`src/rtl/mult_pkg.sv`:
```
// mult_pkg: shared types and sizing for the radix-4 Booth multiplier.
package mult_pkg;
  localparam int MULT_WIDTH = 32;
  localparam int ITERS = MULT_WIDTH / 2;
  localparam int CNT_W = $clog2(ITERS) + 1;
  typedef enum logic [1:0] {IDLE, BUSY, DONE} state_t;
  typedef enum logic [2:0] {BOOTH_ZERO, BOOTH_POS1, BOOTH_POS2, BOOTH_NEG1, BOOTH_NEG2} booth_op_t;
  function automatic booth_op_t booth_decode(input logic [2:0] t);
    return (t == 3'b011) ? BOOTH_POS2 :
           (t == 3'b100) ? BOOTH_NEG2 :
           (t == 3'b001 || t == 3'b010) ? BOOTH_POS1 :
           (t == 3'b101 || t == 3'b110) ? BOOTH_NEG1 : BOOTH_ZERO;
  endfunction
endpackage

```
`src/rtl/booth_encoder.sv`:
```
// booth_encoder: recodes a multiplier triplet into a sign-extended partial product plus carry-in.
module booth_encoder
  import mult_pkg::*;
#(parameter int WIDTH = MULT_WIDTH) (
  input  logic [2:0]       triplet_i,
  input  logic [WIDTH-1:0] a_i,
  output logic [WIDTH+1:0] pp_o,
  output logic             cin_o
);
  booth_op_t op;
  logic [WIDTH+1:0] a1, a2, mag;
  logic neg;
  assign op = booth_decode(triplet_i);
  assign a1 = {{2{a_i[WIDTH-1]}}, a_i};
  assign a2 = {a_i[WIDTH-1], a_i, 1'b0};
  assign mag = (op == BOOTH_POS2 || op == BOOTH_NEG2) ? a2 : (op == BOOTH_ZERO) ? '0 : a1;
  assign neg = op == BOOTH_NEG1 || op == BOOTH_NEG2;
  // negation completes in the accumulator adder through cin_o
  assign pp_o = neg ? ~mag : mag;
  assign cin_o = neg;
endmodule

```
`src/rtl/booth_multiplier.sv`:
```
// booth_multiplier: sequential signed radix-4 Booth multiplier with overflow flag.
// Define MULT_HI_EN to expose the upper product half on product_hi.
module booth_multiplier
  import mult_pkg::*;
#(parameter int WIDTH = MULT_WIDTH) (
  input  logic             clock,
  input  logic             reset,
  input  logic [WIDTH-1:0] A,
  input  logic [WIDTH-1:0] B,
  input  logic             start,
  output logic [WIDTH-1:0] product,
  output logic             ready,
  output logic             exception
`ifdef MULT_HI_EN
  ,
  output logic [WIDTH-1:0] product_hi
`endif
);
  localparam int N = WIDTH / 2;
  localparam int CW = $clog2(N) + 1;
  localparam int PW = 2 * WIDTH + 3;
  state_t state_q;
  logic [CW-1:0] cnt_q;
  logic [WIDTH-1:0] a_q, product_q;
  logic [PW-1:0] p_q, p_d;
  logic [WIDTH+1:0] pp, sum;
  logic [2*WIDTH-1:0] full;
  logic [WIDTH:0] top_bits;
  logic cin, last, ready_q, exception_q;
`ifdef MULT_HI_EN
  logic [WIDTH-1:0] product_hi_q;
  assign product_hi = product_hi_q;
`endif
  booth_encoder #(.WIDTH(WIDTH)) u_enc (
    .triplet_i(p_q[2:0]),
    .a_i      (a_q),
    .pp_o     (pp),
    .cin_o    (cin)
  );
  assign sum = p_q[PW-1:WIDTH+1] + pp + {{(WIDTH+1){1'b0}}, cin};
  assign p_d = {{2{sum[WIDTH+1]}}, sum, p_q[WIDTH:2]};
  assign full = p_d[2*WIDTH:1];
  // fits in WIDTH signed bits only if the top WIDTH+1 bits are a pure sign extension
  assign top_bits = full[2*WIDTH-1:WIDTH-1];
  assign last = cnt_q == CW'(N - 1);
  always_ff @(posedge clock) begin
    if (reset) begin
      state_q <= IDLE;
      cnt_q <= '0;
      a_q <= '0;
      p_q <= '0;
      product_q <= '0;
      ready_q <= 1'b0;
      exception_q <= 1'b0;
`ifdef MULT_HI_EN
      product_hi_q <= '0;
`endif
    end else begin
      ready_q <= state_q == DONE;
      if (start) begin
        state_q <= BUSY;
        cnt_q <= '0;
        a_q <= A;
        p_q <= {{(WIDTH+2){1'b0}}, B, 1'b0};
      end else if (state_q == BUSY) begin
        p_q <= p_d;
        cnt_q <= cnt_q + CW'(1);
        if (last) begin
          state_q <= DONE;
          product_q <= full[WIDTH-1:0];
          exception_q <= !(&top_bits || ~|top_bits);
`ifdef MULT_HI_EN
          product_hi_q <= full[2*WIDTH-1:WIDTH];
`endif
        end
      end else if (state_q == DONE) begin
        state_q <= IDLE;
      end
    end
  end
  assign product = product_q;
  assign ready = ready_q;
  assign exception = exception_q;
endmodule

```
`config.mk`:
```
export PLATFORM = asap7
export DESIGN_NAME = booth_multiplier
export DESIGN_NICKNAME = d
export VERILOG_FILES = /design/src/rtl/mult_pkg.sv /design/src/rtl/booth_encoder.sv /design/src/rtl/booth_multiplier.sv
export SDC_FILE = /design/constraint.sdc
export NUM_CORES = 1
export LEC_CHECK = 0
export BUFFER_PORTS_ARGS = -buffer_cell BUFx2_ASAP7_75t_R
export CAP_MARGIN = 5
export CORE_MARGIN = 2
export CORE_UTILIZATION = 65
export CORNER = BC
export CTS_CLUSTER_DIAMETER = 10
export DETAILED_ROUTE_END_ITERATION = 16
export PLACE_DENSITY = 0.95
export SLEW_MARGIN = 20
export SYNTH_ARGS = -nofsm -noshare
export SYNTH_HDL_FRONTEND = slang
export SYNTH_SLANG_ARGS = --single-unit
```
`constraint.sdc`:
```
# times in ps, capacitances in fF
create_clock -name clock -period 1920 [get_ports clock]
set_input_delay 96 -clock clock [delete_from_list [all_inputs] [get_ports clock]]
set_output_delay 96 -clock clock [all_outputs]
set_load 0.5 [all_outputs]
```
==> impl_metrics.env <==
export IMPL_yosysWarnings=1
export IMPL_ios=101
export IMPL_clk_pin_slew_ps=13
export IMPL_rsz0062_at_grt="false"
export IMPL_start_util=0.667
export IMPL_vdd_drop_max_uv=914
export IMPL_finalNetCount=1243
export IMPL_grt_remaining_overflow=0
export IMPL_worstPathArrival_ps=850
export IMPL_tns_ps=0
export IMPL_die_h_um=18.9
export IMPL_fin_crit_ps=791
export IMPL_grt_usage=0.104
export IMPL_worst_pin_slew_ps=230
export IMPL_rrSetupSlack_ps=1129
export IMPL_drc=0
export IMPL_dominantRegCellSynth="DFFHQNx1"
export IMPL_wl_m3_mm=1.58
export IMPL_rr_startpoint="p_q[0]"
export IMPL_via_per_inst=8.43
export IMPL_htree_levels=4
export IMPL_hp_class="flop to flop"
export IMPL_die_x_um=18.9
export IMPL_power_leakage_nw=107
export IMPL_clock_latency_ps=66
export IMPL_dieArea_um2=357
export IMPL_grt_pass1_wl_mm=4.96
export IMPL_drt_iter0_markers=419
export IMPL_synth_largest_area_cell="DFFHQNx1"
export IMPL_required_ps=1979
export IMPL_power_uw=325
export IMPL_routabilityCongestion=0.606
export IMPL_min_path_cells=1
export IMPL_drt_total_wl_mm=3.19
export IMPL_timing_final_crit_share=0.412
export IMPL_startpoint_type="flop"
export IMPL_vias=10916
export IMPL_portBuffers=100
export IMPL_coreArea_um2=216
export IMPL_synth_top_cell_area_share=0.280
export IMPL_root_buffer="BUFx4"
export IMPL_ant_nets=0
export IMPL_cp_max_fo=39
export IMPL_cts_sinks=138
export IMPL_drv_slew=0
export IMPL_route_m4_wl_um=467
export IMPL_synth_seq_area_share=0.280
export IMPL_n_antenna_cell=0
export IMPL_ys_ff_latch=138
export IMPL_place_hpwl_mm=2.28
export IMPL_fmax_mhz=1260
export IMPL_final_util=0.721
export IMPL_ctsResizeCount=0
export IMPL_avgSynthCellArea_um2=0.128
export IMPL_hold_buffers=0
export IMPL_cellPowerDensity_nw_per_um2=2090
export IMPL_row_count=54
export IMPL_min_delay_start="state_q[0]"
export IMPL_status="completed"
export IMPL_drv_cap=0
export IMPL_hold_viol=0
export IMPL_finalClockSkew_ps=7.73
export IMPL_setup_viol=0
export IMPL_worstSetupEndpointType="flop"
export IMPL_r2r_end="exception"
export IMPL_layout_drive_gt1_share=0.464
export IMPL_grt_max_degree=99
export IMPL_reg2reg_depth=23
export IMPL_cts_tree="done"
export IMPL_synth_cell_types=50
export IMPL_postCtsSetupBuffers=0
export IMPL_syn_cell_area_um2=144
export IMPL_wl_m2_mm=1.04
export IMPL_hold_end="ready"
export IMPL_crit_type="flop to flop"
export IMPL_syn2layout_area_growth_pct=8.09
export IMPL_synthArstFlopShare=0
export IMPL_wl_per_cell_um=2.46
export IMPL_grt_pass1_vias=9760
export IMPL_ys_top_cells_by_area="DFFHQNx1, OA211x2, NAND2x1, XOR2x2, XNOR2x2"
export IMPL_first_pass_iters=4
export IMPL_relSlewSlack=0.280
export IMPL_cts_buffers=17
export IMPL_clockBufferDepth=2
export IMPL_syn_nets=1196
export IMPL_syn_inst=1127
## power breakdown
group / switching, mW / internal (mW) / total, mW
clock network: 0.0580 / 0.0631 / 0.121
registers: 0.00833 / 0.114 / 0.122
logic: 0.0391 / 0.0428 / 0.0819
total: 0.105 / 0.220 / 0.325
## state kept, by name, indices dropped and copies added, names as in the netlist
| register | flops |
|---|---|
| exception | 1 |
| p_q | 65 |
| cnt_q | 5 |
| product | 32 |
| state_q | 2 |
| a_q | 32 |
| ready | 1 |
## kinds of logic (layout without fill, tap and decap cells)
logic type,Yosys count,count (layout),share of synthesized area
and+or+nand+nor,365,365,0.239
AOI/OAI and AO/OA,302,302,0.261
buffers and inverters,191,251,0.0784
DFF,138,138,0.280
adders and majority gates,27,27,0.0256
xor gates and xnor gates,104,104,0.116
## metal layers
metal	global-route usage	up-vias	part of all wire
M2	0.220	5844	0.32
M5	0.0269	4	0.033
M1	-	4071	-
M6	0	2	0
M3	0.214	884	0.50
M7	0	-	0
M4	0.0444	111	0.15
## critical path: stages (launching register included)
cell and delay [ps]:
DFFHQNx1 104, XOR2x2 98, AOI221x1 42, INVx1 21, FAx1 26, AO33x2 40, OA31x2 23, OA211x2 28
OR4x2 38, NAND3x2 20, AOI21x1 17, OR3x1 24, NAND2x1 10, MAJx2 20, FAx1 34, INVx1 13
OR4x1 27, OR5x1 36, NOR3x1 11, AND5x1 30, AND5x1 30, AND5x1 30, AND5x1 35, NOR3x2 14
## worst max path at each step
stage,startpoint,slack [ps],endpoint
final,p_q[0],1129,exception
after detailed placement,p_q[0],1136,exception
after global placement,p_q[2],1148,exception
after floorplan,p_q[2],1272,exception
after global routing,p_q[0],1113,exception
after CTS,p_q[2],1139,exception
## synth_stat cells (all sizes together), types with 2 or more instances
library cell / number
DFFHQN: 138
OAI22: 2
XNOR2: 46
OA22: 2
AO21: 57
AO22: 5
OA21: 28
NAND2: 136
AOI21: 4
AOI211: 2
AND4: 31
AOI22: 7
OAI21: 8
AND5: 11
NOR3: 4
AO32: 3
OR5: 4
OR3: 27
BUF: 74
OR4: 34
OR2: 22
OA211: 139
NOR2: 16
NAND3: 3
MAJ: 25
AND2: 60
AO221: 9
INV: 117
OA31: 5
AOI221: 12
XOR2: 58
FA: 2
AND3: 17
AO31: 17
## stage by stage
stage	area (um2)	setup WS [ps]	std cells	hold WS, ps
after floorplan	144	1272	1127	40.2
after global placement	149	1148	1263	45.2
after detailed placement	149	1136	1263	45.7
after CTS	156	1139	1295	44.2
after global routing	156	1113	1295	46.2
final	156	1129	1295	44.4
## cell type report
type	count	area, um2
clock inverter	14	3.08
tap	108	3.15
multi-input combinational	798	92.6
timing repair buffer	102	7.46
clock buffer	18	3.81
fill	883	60.1
inverter	117	5.23
sequential	138	40.3
## placed cells by master (no fill, tap or decap), drive strengths merged, types with 3 or more instances in the layout
cell type  Yosys  routed
OAI21          8       8
MAJ           25      25
XOR2          58      58
AOI22          7       7
OR2           22      22
AND3          17      17
XNOR2         46      46
AND4          31      31
DFFHQN       138     138
CKINVDC        0       7
AO32           3       3
AO21          57      57
AOI221        12      12
OA211        139     139
OA21          28      28
AND5          11      11
NAND3          3       3
OR4           34      34
OR3           27      27
NOR2          16      16
AOI21          4       4
AO221          9       9
AND2          60      60
AO31          17      17
BUF           74     120
AO22           5       5
NOR3           4       4
OR5            4       4
NAND2        136     136
OA31           5       5
INV          117     124
(Power assumes the default switching activity.)
